This run uses the ASAP7 PDK with modified .lib files. The gates' delay, capacitance and power values were changed, so the results differ from those of the original ASAP7. The other PDK files (.lef, .gds, wire RC) are unchanged.

$ cat src/rtl/serial_pkg.sv
// Shared types and helpers for the bit-serial add/subtract sequencer.
package serial_pkg;

  typedef enum logic [1:0] {
    IDLE = 2'd0,
    RUN  = 2'd1,
    DONE = 2'd2
  } serialStateT;

  localparam logic MODE_ADD = 1'b0;
  localparam logic MODE_SUB = 1'b1;

  function automatic int clog2(input int value);
    int bits;
    bits = 0;
    while ((1 << bits) < value) begin
      bits++;
    end
    return bits;
  endfunction

endpackage

$ cat src/rtl/serial_add_ctrl_full_adder.sv
// FullAdder: one-bit full adder used as the bit-slice datapath of the serial sequencer.
module FullAdder (
  input  logic a_i,
  input  logic b_i,
  input  logic c_i,
  output logic sum_o,
  output logic carry_o
);

  assign sum_o   = a_i ^ b_i ^ c_i;
  assign carry_o = (a_i & b_i) | (a_i & c_i) | (b_i & c_i);

endmodule

$ cat src/rtl/serial_add_ctrl.sv
// serial_add_ctrl: WIDTH-bit add over WIDTH cycles through one FullAdder and a carry flop.
// Defining SERIAL_SUB_EN adds subtract support (opA - opB) selected by subMode.
module serial_add_ctrl
  import serial_pkg::*;
#(
  parameter int WIDTH = 32
) (
  input  logic             clk,
  input  logic             rstN,
  input  logic             startValid,
  output logic             startReady,
  input  logic [WIDTH-1:0] opA,
  input  logic [WIDTH-1:0] opB,
  input  logic             subMode,
  output logic             resValid,
  input  logic             resReady,
  output logic [WIDTH-1:0] result,
  output logic             cOut,
  output logic             overflow
);

  localparam int              CNT_W    = clog2(WIDTH);
  localparam logic [CNT_W-1:0] LAST_BIT = CNT_W'(WIDTH - 1);

  serialStateT      stateQ, stateD;
  logic [WIDTH-1:0] aQ, aD;
  logic [WIDTH-1:0] bQ, bD;
  logic [WIDTH-1:0] resQ, resD;
  logic [CNT_W-1:0] cntQ, cntD;
  logic             carryQ, carryD;
  logic             msbCinQ, msbCinD;
  logic             accept;
  logic             loadMode;
  logic             bBit;
  logic             sumBit;
  logic             carryOut;

  assign accept = startValid && (stateQ == IDLE);

`ifdef SERIAL_SUB_EN
  logic modeQ, modeD;

  // Subtract is A + ~B + 1: B is inverted here and the +1 is the carry preset at accept.
  assign loadMode = subMode ? MODE_SUB : MODE_ADD;
  assign modeD    = accept ? loadMode : modeQ;
  assign bBit     = bQ[0] ^ (modeQ == MODE_SUB);

  always_ff @(posedge clk or negedge rstN) begin
    if (!rstN) begin
      modeQ <= MODE_ADD;
    end else begin
      modeQ <= modeD;
    end
  end
`else
  logic unusedSubMode;

  assign unusedSubMode = subMode;
  assign loadMode      = MODE_ADD;
  assign bBit          = bQ[0];
`endif

  FullAdder u_bitSlice (
    .a_i    (aQ[0]),
    .b_i    (bBit),
    .c_i    (carryQ),
    .sum_o  (sumBit),
    .carry_o(carryOut)
  );

  always_comb begin
    stateD  = stateQ;
    aD      = aQ;
    bD      = bQ;
    resD    = resQ;
    cntD    = cntQ;
    carryD  = carryQ;
    msbCinD = msbCinQ;
    unique case (stateQ)
      IDLE: begin
        if (startValid) begin
          aD     = opA;
          bD     = opB;
          cntD   = '0;
          carryD = (loadMode == MODE_SUB);
          stateD = RUN;
        end
      end
      RUN: begin
        // Sum bits enter at the MSB so the LSB lands in bit 0 after WIDTH shifts.
        resD   = {sumBit, resQ[WIDTH-1:1]};
        carryD = carryOut;
        aD     = aQ >> 1;
        bD     = bQ >> 1;
        cntD   = cntQ + CNT_W'(1);
        if (cntQ == LAST_BIT) begin
          msbCinD = carryQ;
          stateD  = DONE;
        end
      end
      DONE: begin
        if (resReady) begin
          stateD = IDLE;
        end
      end
      default: begin
        stateD = IDLE;
      end
    endcase
  end

  always_ff @(posedge clk or negedge rstN) begin
    if (!rstN) begin
      stateQ  <= IDLE;
      aQ      <= '0;
      bQ      <= '0;
      resQ    <= '0;
      cntQ    <= '0;
      carryQ  <= 1'b0;
      msbCinQ <= 1'b0;
    end else begin
      stateQ  <= stateD;
      aQ      <= aD;
      bQ      <= bD;
      resQ    <= resD;
      cntQ    <= cntD;
      carryQ  <= carryD;
      msbCinQ <= msbCinD;
    end
  end

  assign startReady = (stateQ == IDLE);
  assign resValid   = (stateQ == DONE);
  assign result     = resQ;
  assign cOut       = carryQ;
  assign overflow   = msbCinQ ^ carryQ;

endmodule

$ cat config.mk
export PLATFORM = asap7
export DESIGN_NAME = serial_add_ctrl
export DESIGN_NICKNAME = d
export VERILOG_FILES = /design/src/rtl/serial_pkg.sv /design/src/rtl/serial_add_ctrl_full_adder.sv /design/src/rtl/serial_add_ctrl.sv
export SDC_FILE = /design/constraint.sdc
export NUM_CORES = 1
export LEC_CHECK = 0
export BUFFER_PORTS_ARGS = -buffer_cell BUFx2_ASAP7_75t_R
export CAP_MARGIN = 10
export CORE_AREA = 1.5 1.5 12.2 20.3
export CORNER = TC
export DETAILED_ROUTE_END_ITERATION = 12
export DIE_AREA = 0 0 13.7 21.8
export GPL_TIMING_DRIVEN = 0
export PLACE_DENSITY = 0.57
export SLEW_MARGIN = 15
export SYNTH_ARGS = -nofsm -noshare
export SYNTH_HDL_FRONTEND = slang
export SYNTH_SLANG_ARGS = --single-unit
export TC_NLDM_LIB_FILES = /design/modified/asap7sc7p5t_AO_RVT_TT_nldm_211120.lib /design/modified/asap7sc7p5t_INVBUF_RVT_TT_nldm_220122.lib /design/modified/asap7sc7p5t_OA_RVT_TT_nldm_211120.lib /design/modified/asap7sc7p5t_SIMPLE_RVT_TT_nldm_211120.lib /design/modified/asap7sc7p5t_SEQ_RVT_TT_nldm_220123.lib
$ cat constraint.sdc
# times in ps, capacitances in fF
create_clock -name clk -period 159 [get_ports clk]
set_input_delay 31.8 -clock clk [delete_from_list [all_inputs] [get_ports clk]]
set_output_delay 31.8 -clock clk [all_outputs]
set_load 1 [all_outputs]
$ cat asap7_excerpts/config.mk
# Excerpt of asap7/config.mk
# The design's config.mk overrides what is set with ?=.
export DONT_USE_CELLS          = *x1p*_ASAP7* *xp*_ASAP7*
export DONT_USE_CELLS          += SDF* ICG*
export IO_PLACER_H             ?= M4
export IO_PLACER_V             ?= M5
export PLACE_DENSITY ?= 0.60
export MIN_ROUTING_LAYER       ?= M2
export MIN_CLK_ROUTING_LAYER   ?= M4
export MAX_ROUTING_LAYER       ?= M7
$ cat asap7_excerpts/tech.lef
# Excerpt of asap7/lef/asap7_tech_1x_201209.lef
LAYER M2
  TYPE ROUTING ;
  DIRECTION HORIZONTAL ;
  WIDTH 0.018 ;
  PITCH 0.045 0.036 ;
END M2
LAYER M3
  TYPE ROUTING ;
  DIRECTION VERTICAL ;
  PITCH 0.036 ;
  WIDTH 0.018 ;
END M3
LAYER M4
  TYPE ROUTING ;
  DIRECTION HORIZONTAL ;
  PITCH 0.048 ;
  WIDTH 0.024 ;
END M4
LAYER M5
  TYPE ROUTING ;
  DIRECTION VERTICAL ;
  PITCH 0.048 ;
  WIDTH 0.024 ;
END M5
LAYER M6
  TYPE ROUTING ;
  DIRECTION HORIZONTAL ;
  PITCH 0.064 ;
  WIDTH 0.032 ;
END M6
LAYER M7
  TYPE ROUTING ;
  DIRECTION VERTICAL ;
  PITCH 0.064 ;
  WIDTH 0.032 ;
  TYPE ROUTING ;
  DIRECTION VERTICAL ;
END M7
# Excerpt of asap7/lef/asap7sc7p5t_28_R_1x_220121a.lef
SITE asap7sc7p5t
  CLASS CORE ;
  SIZE 0.054 BY 0.270 ;
END asap7sc7p5t
$ cat asap7_excerpts/setRC.tcl
# Excerpt of asap7/setRC.tcl
# kohm/um and fF/um, for estimates until the routed wires are extracted.
set_layer_rc -layer M2 -resistance 4.62311E-02 -capacitance 1.84542E-01
set_layer_rc -layer M3 -resistance 3.63251E-02 -capacitance 1.53955E-01
set_layer_rc -layer M4 -resistance 2.03083E-02 -capacitance 1.89434E-01
set_layer_rc -layer M5 -resistance 1.93005E-02 -capacitance 1.71593E-01
set_layer_rc -layer M6 -resistance 1.18619E-02 -capacitance 1.76146E-01
set_layer_rc -layer M7 -resistance 1.25311E-02 -capacitance 1.47030E-01
set_wire_rc -signal -resistance 3.23151E-02 -capacitance 1.73323E-01
set_wire_rc -clock -resistance 5.13971E-02 -capacitance 1.44549E-01
$ cat asap7_excerpts/modified/cells.lib
/* modified .lib: these are not the original PDK's values */
/* Excerpt of the modified library that the flow read. Cells: for some kinds of gate, the type with
   the most instances after synthesis. Some cells of the worst setup path after synthesis are
   included. Some of that path's arcs have their delay table, with only the index points near the
   path's slews and loads. Further tables are examples, with their first few index points only. All
   files have the units and conditions of the first. Other cells, attributes and tables are omitted.
   */
/* /design/modified/asap7sc7p5t_AO_RVT_TT_nldm_211120.lib (modified) */
library (asap7sc7p5t_AO_RVT_TT_nldm_211120) {
  delay_model : table_lookup;
  capacitive_load_unit (1,ff);
  leakage_power_unit : "1pW";
  time_unit : "1ps";
  voltage_unit : "1V";
  nom_voltage : 0.7;
  lu_table_template (delay_template_7x7_x1) {
    variable_1 : input_net_transition;
    variable_2 : total_output_net_capacitance;
  }
  power_lut_template (power_template_7x7_x1) {
    variable_1 : input_transition_time;
    variable_2 : total_output_net_capacitance;
  }
  cell (AOI21x1_ASAP7_75t_R) {
    area : 0.11664;
    leakage_power () {
      value : 176.473;
    }
    pin (Y) {
      direction : output;
      function : "(!A1 * !B) + (!A2 * !B)";
      timing () {
        related_pin : "A2";
        timing_sense : negative_unate;
        timing_type : combinational;
        cell_rise (delay_template_7x7_x1) {
          index_1 ("5, 10");
          index_2 ("0.36, 0.72");
          values ( \
            "7.14118, 8.30525", \
            "8.26605, 9.41601" \
          );
        }
      }
      internal_power () {
        related_pin : "B";
        when : "(!A1 * !A2)";
        rise_power (power_template_7x7_x1) {
          index_1 ("5, 10");
          index_2 ("0.36, 0.72, 1.44");
          values ( \
            "0.230828, 0.23442, 0.238802", \
            "0.2256, 0.230067, 0.234108" \
          );
        }
      }
    }
    pin (A1) {
      direction : input;
      capacitance : 1.21265;
    }
    pin (A2) {
      direction : input;
      capacitance : 1.04999;
    }
    pin (B) {
      direction : input;
      capacitance : 1.23646;
    }
  }
}
/* /design/modified/asap7sc7p5t_INVBUF_RVT_TT_nldm_220122.lib (modified) */
library (asap7sc7p5t_INVBUF_RVT_TT_nldm_211120) {
  lu_table_template (delay_template_7x7_x1) {
    variable_1 : input_net_transition;
    variable_2 : total_output_net_capacitance;
  }
  cell (BUFx2_ASAP7_75t_R) {
    area : 0.0729;
    leakage_power () {
      value : 151.433;
    }
    pin (Y) {
      direction : output;
      function : "A";
      timing () {
        related_pin : "A";
        timing_sense : positive_unate;
        timing_type : combinational;
        cell_rise (delay_template_7x7_x1) {
          index_1 ("5, 10");
          index_2 ("1.44, 2.88, 5.76");
          values ( \
            "9.76929, 11.682, 15.1287", \
            "10.7948, 12.6673, 16.1771" \
          );
        }
      }
    }
    pin (A) {
      direction : input;
      capacitance : 0.582364;
    }
  }
  cell (INVx1_ASAP7_75t_R) {
    area : 0.04374;
    leakage_power () {
      value : 61.3906;
    }
    pin (Y) {
      direction : output;
      function : "!A";
      timing () {
        related_pin : "A";
        timing_sense : negative_unate;
        timing_type : combinational;
        cell_rise (delay_template_7x7_x1) {
          index_1 ("5, 10");
          index_2 ("0.72, 1.44, 2.88");
          values ( \
            "3.79893, 5.41269, 8.56653", \
            "4.78465, 6.38875, 9.5221" \
          );
        }
      }
    }
    pin (A) {
      direction : input;
      capacitance : 0.644725;
    }
  }
}
/* /design/modified/asap7sc7p5t_OA_RVT_TT_nldm_211120.lib (modified) */
library (asap7sc7p5t_OA_RVT_TT_nldm_211120) {
  lu_table_template (delay_template_7x7_x1) {
    variable_1 : input_net_transition;
    variable_2 : total_output_net_capacitance;
  }
  cell (OA211x2_ASAP7_75t_R) {
    area : 0.11664;
    leakage_power () {
      value : 177.46;
    }
    pin (Y) {
      direction : output;
      function : "(A1 * B * C) + (A2 * B * C)";
      timing () {
        related_pin : "A1";
        timing_sense : positive_unate;
        timing_type : combinational;
        cell_rise (delay_template_7x7_x1) {
          index_1 ("5, 10, 20");
          index_2 ("1.44, 2.88, 5.76");
          values ( \
            "13.5456, 15.7013, 19.3005", \
            "14.2711, 16.4295, 20.0244", \
            "15.8647, 18.0153, 21.5997" \
          );
        }
      }
    }
    pin (A1) {
      direction : input;
      capacitance : 0.517378;
    }
    pin (A2) {
      direction : input;
      capacitance : 0.547922;
    }
    pin (B) {
      direction : input;
      capacitance : 0.417441;
    }
    pin (C) {
      direction : input;
      capacitance : 0.428721;
    }
  }
}
/* /design/modified/asap7sc7p5t_SIMPLE_RVT_TT_nldm_211120.lib (modified) */
library (asap7sc7p5t_SIMPLE_RVT_TT_nldm_211120) {
  lu_table_template (delay_template_7x7_x1) {
    variable_1 : input_net_transition;
    variable_2 : total_output_net_capacitance;
  }
  power_lut_template (power_template_7x7_x1) {
    variable_1 : input_transition_time;
    variable_2 : total_output_net_capacitance;
  }
  cell (AND2x2_ASAP7_75t_R) {
    area : 0.08748;
    leakage_power () {
      value : 248.645;
    }
    pin (Y) {
      direction : output;
      function : "(A * B)";
      timing () {
        related_pin : "A";
        timing_sense : positive_unate;
        timing_type : combinational;
        cell_rise (delay_template_7x7_x1) {
          index_1 ("5, 10");
          index_2 ("1.44, 2.88");
          values ( \
            "12.5578, 14.8735", \
            "13.3406, 15.6493" \
          );
        }
      }
    }
    pin (A) {
      direction : input;
      capacitance : 0.376994;
    }
    pin (B) {
      direction : input;
      capacitance : 0.410531;
    }
  }
  cell (MAJx2_ASAP7_75t_R) {
    area : 0.13122;
    leakage_power () {
      value : 184.843;
    }
    pin (Y) {
      direction : output;
      function : "(A * B) + (A * C) + (B * C)";
      timing () {
        related_pin : "A";
        timing_sense : positive_unate;
        timing_type : combinational;
        cell_rise (delay_template_7x7_x1) {
          index_1 ("5, 10");
          index_2 ("1.44, 2.88, 5.76");
          values ( \
            "13.52, 15.9191, 19.9926", \
            "14.4404, 16.8347, 20.9079" \
          );
        }
      }
    }
    pin (A) {
      direction : input;
      capacitance : 0.442237;
    }
    pin (B) {
      direction : input;
      capacitance : 0.834505;
    }
    pin (C) {
      direction : input;
      capacitance : 0.709667;
    }
  }
  cell (NAND2x1_ASAP7_75t_R) {
    area : 0.08748;
    leakage_power () {
      value : 71.1637;
    }
    pin (Y) {
      direction : output;
      function : "(!A) + (!B)";
      timing () {
        related_pin : "A";
        timing_sense : negative_unate;
        timing_type : combinational;
        cell_rise (delay_template_7x7_x1) {
          index_1 ("5, 10, 20");
          index_2 ("0.72, 1.44");
          values ( \
            "9.02808, 11.6069", \
            "10.5205, 13.184", \
            "13.7031, 16.3164" \
          );
        }
      }
    }
    pin (A) {
      direction : input;
      capacitance : 0.821852;
    }
    pin (B) {
      direction : input;
      capacitance : 0.821975;
    }
  }
  cell (NOR2x1_ASAP7_75t_R) {
    area : 0.08748;
    leakage_power () {
      value : 128.839;
    }
    pin (Y) {
      direction : output;
      function : "(!A * !B)";
      timing () {
        related_pin : "A";
        timing_sense : negative_unate;
        timing_type : combinational;
        cell_rise (delay_template_7x7_x1) {
          index_1 ("5, 10");
          index_2 ("0.72, 1.44, 2.88");
          values ( \
            "5.41275, 7.04902, 10.2725", \
            "6.28966, 7.93885, 11.1791" \
          );
        }
      }
    }
    pin (A) {
      direction : input;
      capacitance : 0.720979;
    }
    pin (B) {
      direction : input;
      capacitance : 0.73237;
    }
  }
  cell (OR2x2_ASAP7_75t_R) {
    area : 0.08748;
    pin (Y) {
      direction : output;
      function : "(A) + (B)";
      timing () {
        related_pin : "B";
        timing_sense : positive_unate;
        timing_type : combinational;
        cell_fall (delay_template_7x7_x1) {
          index_1 ("10, 20");
          index_2 ("1.44, 2.88, 5.76");
          values ( \
            "20.7249, 23.6694, 28.5665", \
            "23.4967, 26.4416, 31.343" \
          );
        }
      }
    }
    pin (A) {
      direction : input;
      capacitance : 0.380038;
    }
    pin (B) {
      direction : input;
      capacitance : 0.390573;
    }
  }
  cell (OR3x1_ASAP7_75t_R) {
    area : 0.08748;
    leakage_power () {
      value : 169.913;
    }
    pin (Y) {
      direction : output;
      function : "(A) + (B) + (C)";
      timing () {
        related_pin : "A";
        timing_sense : positive_unate;
        timing_type : combinational;
        cell_fall (delay_template_7x7_x1) {
          index_1 ("10, 20, 40");
          index_2 ("0.72, 1.44, 2.88");
          values ( \
            "23.0356, 26.1279, 31.22", \
            "25.5041, 28.5889, 33.6748", \
            "30.2102, 33.3647, 38.5056" \
          );
        }
      }
      timing () {
        related_pin : "C";
        timing_sense : positive_unate;
        timing_type : combinational;
        cell_fall (delay_template_7x7_x1) {
          index_1 ("10, 20, 40, 80");
          index_2 ("0.72, 1.44, 2.88");
          values ( \
            "25.0036, 28.0969, 33.2141", \
            "26.7997, 29.8887, 34.9847", \
            "29.9713, 33.0907, 38.222", \
            "34.5127, 37.7646, 43.074" \
          );
        }
      }
      internal_power () {
        related_pin : "C";
        rise_power (power_template_7x7_x1) {
          index_1 ("5, 10");
          index_2 ("0.72, 1.44");
          values ( \
            "0.0676189, 0.070448", \
            "0.0651258, 0.0679023" \
          );
        }
      }
    }
    pin (A) {
      direction : input;
      capacitance : 0.443632;
    }
    pin (B) {
      direction : input;
      capacitance : 0.414797;
    }
    pin (C) {
      direction : input;
      capacitance : 0.415011;
    }
  }
  cell (TIEHIx1_ASAP7_75t_R) {
    area : 0.04374;
    leakage_power () {
      value : 0.727771;
    }
    pin (H) {
      direction : output;
      function : "1";
    }
  }
  cell (XNOR2x2_ASAP7_75t_R) {
    area : 0.16038;
    leakage_power () {
      value : 248.364;
    }
    pin (Y) {
      direction : output;
      function : "(A * B) + (!A * !B)";
      timing () {
        related_pin : "A";
        timing_sense : positive_unate;
        timing_type : combinational;
        when : "B";
        cell_rise (delay_template_7x7_x1) {
          index_1 ("5, 10, 20");
          index_2 ("1.44, 2.88");
          values ( \
            "16.7581, 19.5862", \
            "17.6417, 20.4695", \
            "19.3621, 22.1805" \
          );
        }
      }
    }
    pin (A) {
      direction : input;
      capacitance : 1.06019;
    }
    pin (B) {
      direction : input;
      capacitance : 1.02498;
    }
  }
}
/* /design/modified/asap7sc7p5t_SEQ_RVT_TT_nldm_220123.lib (modified) */
library (asap7sc7p5t_SEQ_RVT_TT_nldm_220123) {
  lu_table_template (delay_template_7x7) {
    variable_1 : input_net_transition;
    variable_2 : total_output_net_capacitance;
  }
  power_lut_template (passive_power_template_7x1) {
    variable_1 : input_transition_time;
  }
  cell (DFFASRHQNx1_ASAP7_75t_R) {
    area : 0.37908;
    leakage_power () {
      value : 392.435;
    }
    pin (QN) {
      direction : output;
      function : "IQN";
      timing () {
        related_pin : "CLK";
        timing_sense : non_unate;
        timing_type : rising_edge;
        cell_fall (delay_template_7x7) {
          index_1 ("5, 10");
          index_2 ("2.88, 5.76");
          values ( \
            "34.2802, 41.1291", \
            "35.1622, 42.011" \
          );
        }
      }
    }
    pin (CLK) {
      direction : input;
      capacitance : 0.513818;
      internal_power () {
        when : "(!D * !RESETN * !SETN * !QN)";
        rise_power (passive_power_template_7x1) {
          index_1 ("5, 10, 20");
          values ( \
            "0.18157, 0.179593, 0.176275" \
          );
        }
      }
    }
    pin (D) {
      direction : input;
      capacitance : 0.623464;
    }
    pin (RESETN) {
      direction : input;
      capacitance : 0.821167;
    }
    pin (SETN) {
      direction : input;
      capacitance : 1.19819;
    }
    ff (IQN,IQNN) {
      clear : "!SETN";
      clocked_on : "CLK";
      next_state : "!D";
      preset : "!RESETN";
    }
  }
}
The following results are with the modified .lib, not the original.
### Yosys cells after proc, flatten, opt, wreduce, memory -nomap -nowiden

Index checks and enable logic that the tools add are counted.

| operators by class | value |
|---|---|
| add/sub/neg operators | 1 |
| multiplexer cells | 12 |
| reductions and logical operators | 5 |
| bitwise gates (word level) | 8 |
| equal/unequal tests | 6 |

Operators by type and width:

| cell | count |
|---|---|
| 32-bit case mux with 2 select lines | 2 |
| 32-bit two-way mux | 2 |
| 5-bit case mux with 2 select lines | 1 |
| 2-bit two-way mux | 3 |
| 2-bit case mux with 3 select lines | 1 |
| 5-bit by 1-bit adder with 5-bit output (second input constant) | 1 |
| 5-bit == test (second input constant) | 1 |
| 5-bit two-way mux | 1 |
| 2-bit inequality test (second input constant) | 2 |
| 2-bit AND reduction | 2 |
| 1-bit bitwise AND | 3 |
| 3-bit AND reduction | 1 |
| 1-bit bitwise XOR | 3 |
| 2-bit by 1-bit == test with 1-bit output (second input constant) | 1 |
| 2-bit == test (second input constant) | 1 |
| 2-bit logical NOT | 1 |
| 2-bit by 1-bit inequality test with 1-bit output (second input constant) | 1 |
| 1-bit bitwise OR | 2 |
| 1-bit case mux with 2 select lines | 1 |
| 2-bit nonzero test | 1 |
| 1-bit two-way mux | 1 |

| word-level totals | value |
|---|---|
| register bits after elaboration | 105 |
| logic and storage cells | 39 |
| output and inout bits | 36 |

### Logic depth before layout (Yosys ltp)

| logic depth | value |
|---|---|
| depth after elaboration | 4 |
| gate-level depth with buffers | 7 |
| gate-level depth less buffers | 4 |

### By module

Synthesis repeated with hierarchy kept, for this count alone.

| unflattened totals | value |
|---|---|
| cells, all modules | 541 |
| area, all modules | 77.668 µm² |

By module, submodules not included:

| module | area an instance (µm²) | cells each | instances |
|---|---|---|---|
| serial_add_ctrl | 77.318 | 538 | 1 |
| FullAdder | 0.350 | 3 | 1 |

### Least setup slack after synthesis

Ideal clock, no wire load.

| timing | value |
|---|---|
| kind | register -> register |
| start point | reg cntQ[0] |
| end point | reg msbCinQ |
| path slack | 18.6 ps |
| clock period less this slack | 140.4 ps |
| setup time | 10.0 ps |
| arrival | 130.4 ps |
| cell stages (with the launch flop) | 5 |
| required time | 149.0 ps |
| cell sequence | DFFASRHQNx1 OR3x1 OR3x1 OR2x2 AOI21x1 |

| between the ends | value |
|---|---|
| cells in the longest elaborated chain, start to end | 2 |

Ends and longest elaborated chain:

| item | line | text |
|---|---|---|
| from (decl) | serial_add_ctrl.sv:29 | `logic [CNT_W-1:0] cntQ, cntD;` |
| from (signal assigned) | serial_add_ctrl.sv:126 | `cntQ <= cntD;` |
| 5-bit == test | serial_add_ctrl.sv:96 | `if (cntQ == LAST_BIT) begin` |
| 2-bit AND reduction (no source line) | n/a |  |
| to (signal assigned) | serial_add_ctrl.sv:128 | `msbCinQ <= msbCinD;` |
| to (decl) | serial_add_ctrl.sv:31 | `logic msbCinQ, msbCinD;` |

No other way between the ends.
A chain may end at the register's enable or synchronous reset.

### Worst setup path in the final report

| timing | value |
|---|---|
| start point | reg stateQ[1] |
| end point | out resValid |

| between the ends | value |
|---|---|
| cells in the longest elaborated chain, start to end | 1 |

Ends and longest elaborated chain:

| item | line | text |
|---|---|---|
| from (decl) | serial_add_ctrl.sv:25 | `serialStateT stateQ, stateD;` |
| from (signal assigned) | serial_add_ctrl.sv:122 | `stateQ <= stateD;` |
| 2-bit == test | serial_add_ctrl.sv:133 | `assign resValid = (stateQ == DONE);` |
| to (decl) | serial_add_ctrl.sv:15 | `output logic resValid,` |

No other way between the ends.

### Cells and area after synthesis, for the excerpt's cell types

Instances and area:

| cell | count | total area (µm²) |
|---|---|---|
| DFFASRHQNx1 | 105 | 39.803 |
| INVx1 | 100 | 4.374 |
| OR3x1 | 95 | 8.311 |
| AOI21x1 | 63 | 7.348 |
| OA211x2 | 61 | 7.115 |
| BUFx2 | 40 | 2.916 |
| AND2x2 | 3 | 0.262 |
| NAND2x1 | 3 | 0.262 |
| XNOR2x2 | 2 | 0.321 |
| NOR2x1 | 2 | 0.175 |
| MAJx2 | 1 | 0.131 |
| OR2x2 | 1 | 0.087 |
| TIEHIx1 | 1 | 0.044 |
| other types (13) | 63 | 6.503 |
| all cells | 540 | 77.653 |

### Cell delays on the worst setup path before layout

Ideal clock, no wire load.

| launch | value |
|---|---|
| kind | register -> register |
| launch clock arrival | 0.0 ps |

Arc by arc:

| cell | arc | edges | input slew (ps) | fanout | load capacitance (fF) | arc delay (ps) |
|---|---|---|---|---|---|---|
| DFFASRHQNx1 | CLK to QN | rise to fall | 0.0 | 7 | 5.16 | 38.8 |
| OR3x1 | A to Y | fall to fall | 26.8 | 4 | 2.55 | 34.1 |
| OR3x1 | C to Y | fall to fall | 20.7 | 2 | 1.01 | 28.2 |
| OR2x2 | B to Y | fall to fall | 12.0 | 1 | 1.05 | 20.5 |
| AOI21x1 | A2 to Y | fall to rise | 8.8 | 1 | 0.62 | 8.8 |

| at the end point | value |
|---|---|
| arrival | 130.4 ps |
| required time | 149.0 ps |
| path slack | 18.6 ps |

The following results are with the modified .lib, not the original.
==> results.ini <==
[run_status]
status = finished, final reports clean

[detailed_routing]
drtIter0Drc = 180
drc_errors = 0
routed_wl_um = 1770
wl_per_cell_um = 1.96
antenna_left = 0
routed-via-count = 5748
viasPerCell = 6.35
firstDrtPassIters = 4

[power_and_ir_drop]
clockPowerShare_pct = 10.4
p_leak_nw = 79.1
switching_share_pct = 44.6
p_switching_w = 0.00159
p_total_w = 0.00357
peakVddDrop_uv = 12500
cellPowerDensity_nw_per_um2 = 36900
seqPwrFrac_pct = 32.1
p_int_w = 0.00198
pwr-share-comb_pct = 57.5

[clock_tree]
clockBufferDepth = 2
clk_pin_slew_ps = 19
ctsHoldBuffers = 0
cts_tree = done
cts_buffers = 9
clk_latency_ps = 40
htreeDepth = 3
root_buffer = BUFx4
cts_num_sinks = 105

[timing]
slew_violations = 0
fin_crit_sh_pct = 95.9
rsz0062_at_grt = no
worstMarginPinSlew_ps = 91.1
setup_viol = 0
fmax_mhz = 6560
hold_violations = 0
max_slew_margin_pct = 71.5
period_needed_ps = 152
skew_ps = 3.95
setup_ws_ps = 6.52

[global_route]
grt_max_degree = 42
grt_pass1_vias = 5668
grt_pass1_wl_um = 2900
grtUsageTotal_pct = 7.30
overflow = 0

[placed_design]
dp_slack_ps = 5.37
dp.cells = 887
gp_congestion = 0.515
post-dp-hpwl_um = 1350
numPortBuffers = 103
placed_area_um2 = 94.6

[finish]
final_core_util_pct = 48.7
nNetsFinal = 831
finalNonFillerCells = 905
syn2layout_area_growth_pct = 24.4
mostFrequentLayoutCells = BUFx2, DFFASRHQNx1, TIEHIx1
layout-drive-gt1-share_pct = 36.0
final_common_cell = BUFx2
fin_area_um2 = 96.6
n_antenna_cell = 0

[yosys]
synth_area_leaders = DFFASRHQNx1, OR3x1, AOI21x1
synth_top_cell_by_area = DFFASRHQNx1
yosysSeqAreaShare_pct = 51.3
ys_types = 26
avgSynthCellArea_um2 = 0.144
synth_seq_cells = 105
yosys_warnings = 1
synth_area_um2 = 77.7
synth.top_cell.area_share_pct = 51.3
syn_inst = 540

[critical_path]
crit_buf_inv = 3
crit_chain = BUFx3 -> INVx3 -> AND2x2 -> BUFx2
crit_type = flop to output pin
cp_slowest_cell = DFFASRHQNx1
path_delay_family = buffers and inverters
cp.required_ps = 127
critical_path.max_stage_delay_ps = 29
cp.arrival_ps = 121
path_max_fanout = 14
crit_path_start_kind = flop
end_kind = output pin

[die]
io_pins = 105
core_um2 = 198
die_w_um = 13.7
rows = 69
dieArea_um2 = 299
start_util_pct = 39.2
dieHeight_um = 21.8

[worst_hold_path]
hold_class = input port to asynchronous set/reset pin

[run]
drv_cap = 0

[flip-flops by register name, indices dropped and copies added (netlist names)]
| signal | flops |
|---|---|
| msbCinQ | 1 |
| aQ | 32 |
| cOut | 1 |
| result | 32 |
| stateQ | 2 |
| cntQ | 5 |
| bQ | 32 |
[path summary, 6_finish.rpt]
check	from	end	slack (ps)	cells after the start
hold reg to reg	cntQ[2]	cntQ[2]	30	1
max in group asynchronous	rstN	aQ[30]	62	3
setup / recovery	stateQ[1]	resValid	7	4
setup reg to reg	cntQ[0]	msbCinQ	9	4
hold / removal	rstN	result[16]	7	1
min in group clk	opB[31]	bQ[31]	12	2
[stage by stage]
step                      hold WS [ps]  TNS, ps
after floorplan                   21.0        0
after global placement            29.3    -61.1
after detailed placement          30.4        0
after CTS                         9.84        0
after global routing              7.85        0
final                             7.31        0
[worst register-to-register path, delay by kind of cell, from the launching register on]
kind | cells | stage delay [ps]
AND/OR/NAND/NOR | 3 | 89
flip-flops | 1 | 44
AO/OA/AOI/OAI | 1 | 9
[synthesized netlist by cell type]
cell,n
OR4x2,1
AND3x1,2
OAI22x1,1
BUFx2,40
INVx2,1
MAJx2,1
OR2x2,1
OA211x2,61
AO21x1,5
NAND2x1,3
OR3x1,95
AND4x1,1
INVx1,100
AOI21x1,63
TIEHIx1,1
AOI211x1,1
BUFx3,5
NOR2x1,2
XOR2x2,1
DFFASRHQNx1,105
AND2x2,3
OAI21x1,5
XNOR2x2,2
OA21x2,36
INVx4,1
AO32x1,3
[power groups by stage]
stage | logic [W] | clock network [W] | registers, W
6_report | 0.00205 | 0.000371 | 0.00114
5_1_grt | 0.00218 | 0.000405 | 0.00117
4_1_cts | 0.00206 | 0.000380 | 0.00115
3_5_place_dp | 0.00204 | 0 | 0.00117
3_3_place_gp | 0.00201 | 0 | 0.00117
2_1_floorplan | 0.00172 | 0 | 0.00114
[logic make-up after synthesis]
kind of cell | after synthesis | synth area share, %
buf+inv | 147 | 10.1
xor+xnor | 3 | 0.620
fa+ha+maj | 1 | 0.169
flops | 105 | 51.3
other cells | 1 | 0.0563
simple gates | 108 | 12.2
compound gates | 175 | 25.5
[repair_timing]
action / in CTS / in global routing
setup buffers: 1 / 2
pin swaps: 0 / 0
gates resized for setup: 0 / 1
setup endpoints to repair: 2 / 2
[cell type report]
type,instances,area (µm²)
Multi-Input combinational cell,287,29.9
Fill cell,1109,102
Clock buffer,11,1.11
Sequential cell,105,39.8
Inverter,102,4.53
Timing Repair Buffer,108,8.65
Tie cell,105,4.59
Buffer,44,3.28
Clock inverter,5,0.671
Tap cell,138,4.02
[layer usage]
layer	up-vias	GRT usage (%)	wire (µm)
M1	2160	-	-
M2	3242	15.1	638
M3	295	15.9	951
M4	51	2.16	118
M5	0	2.26	62
M6	0	0	0
M7	-	0	0
Power figures use the tool's default switching activity.
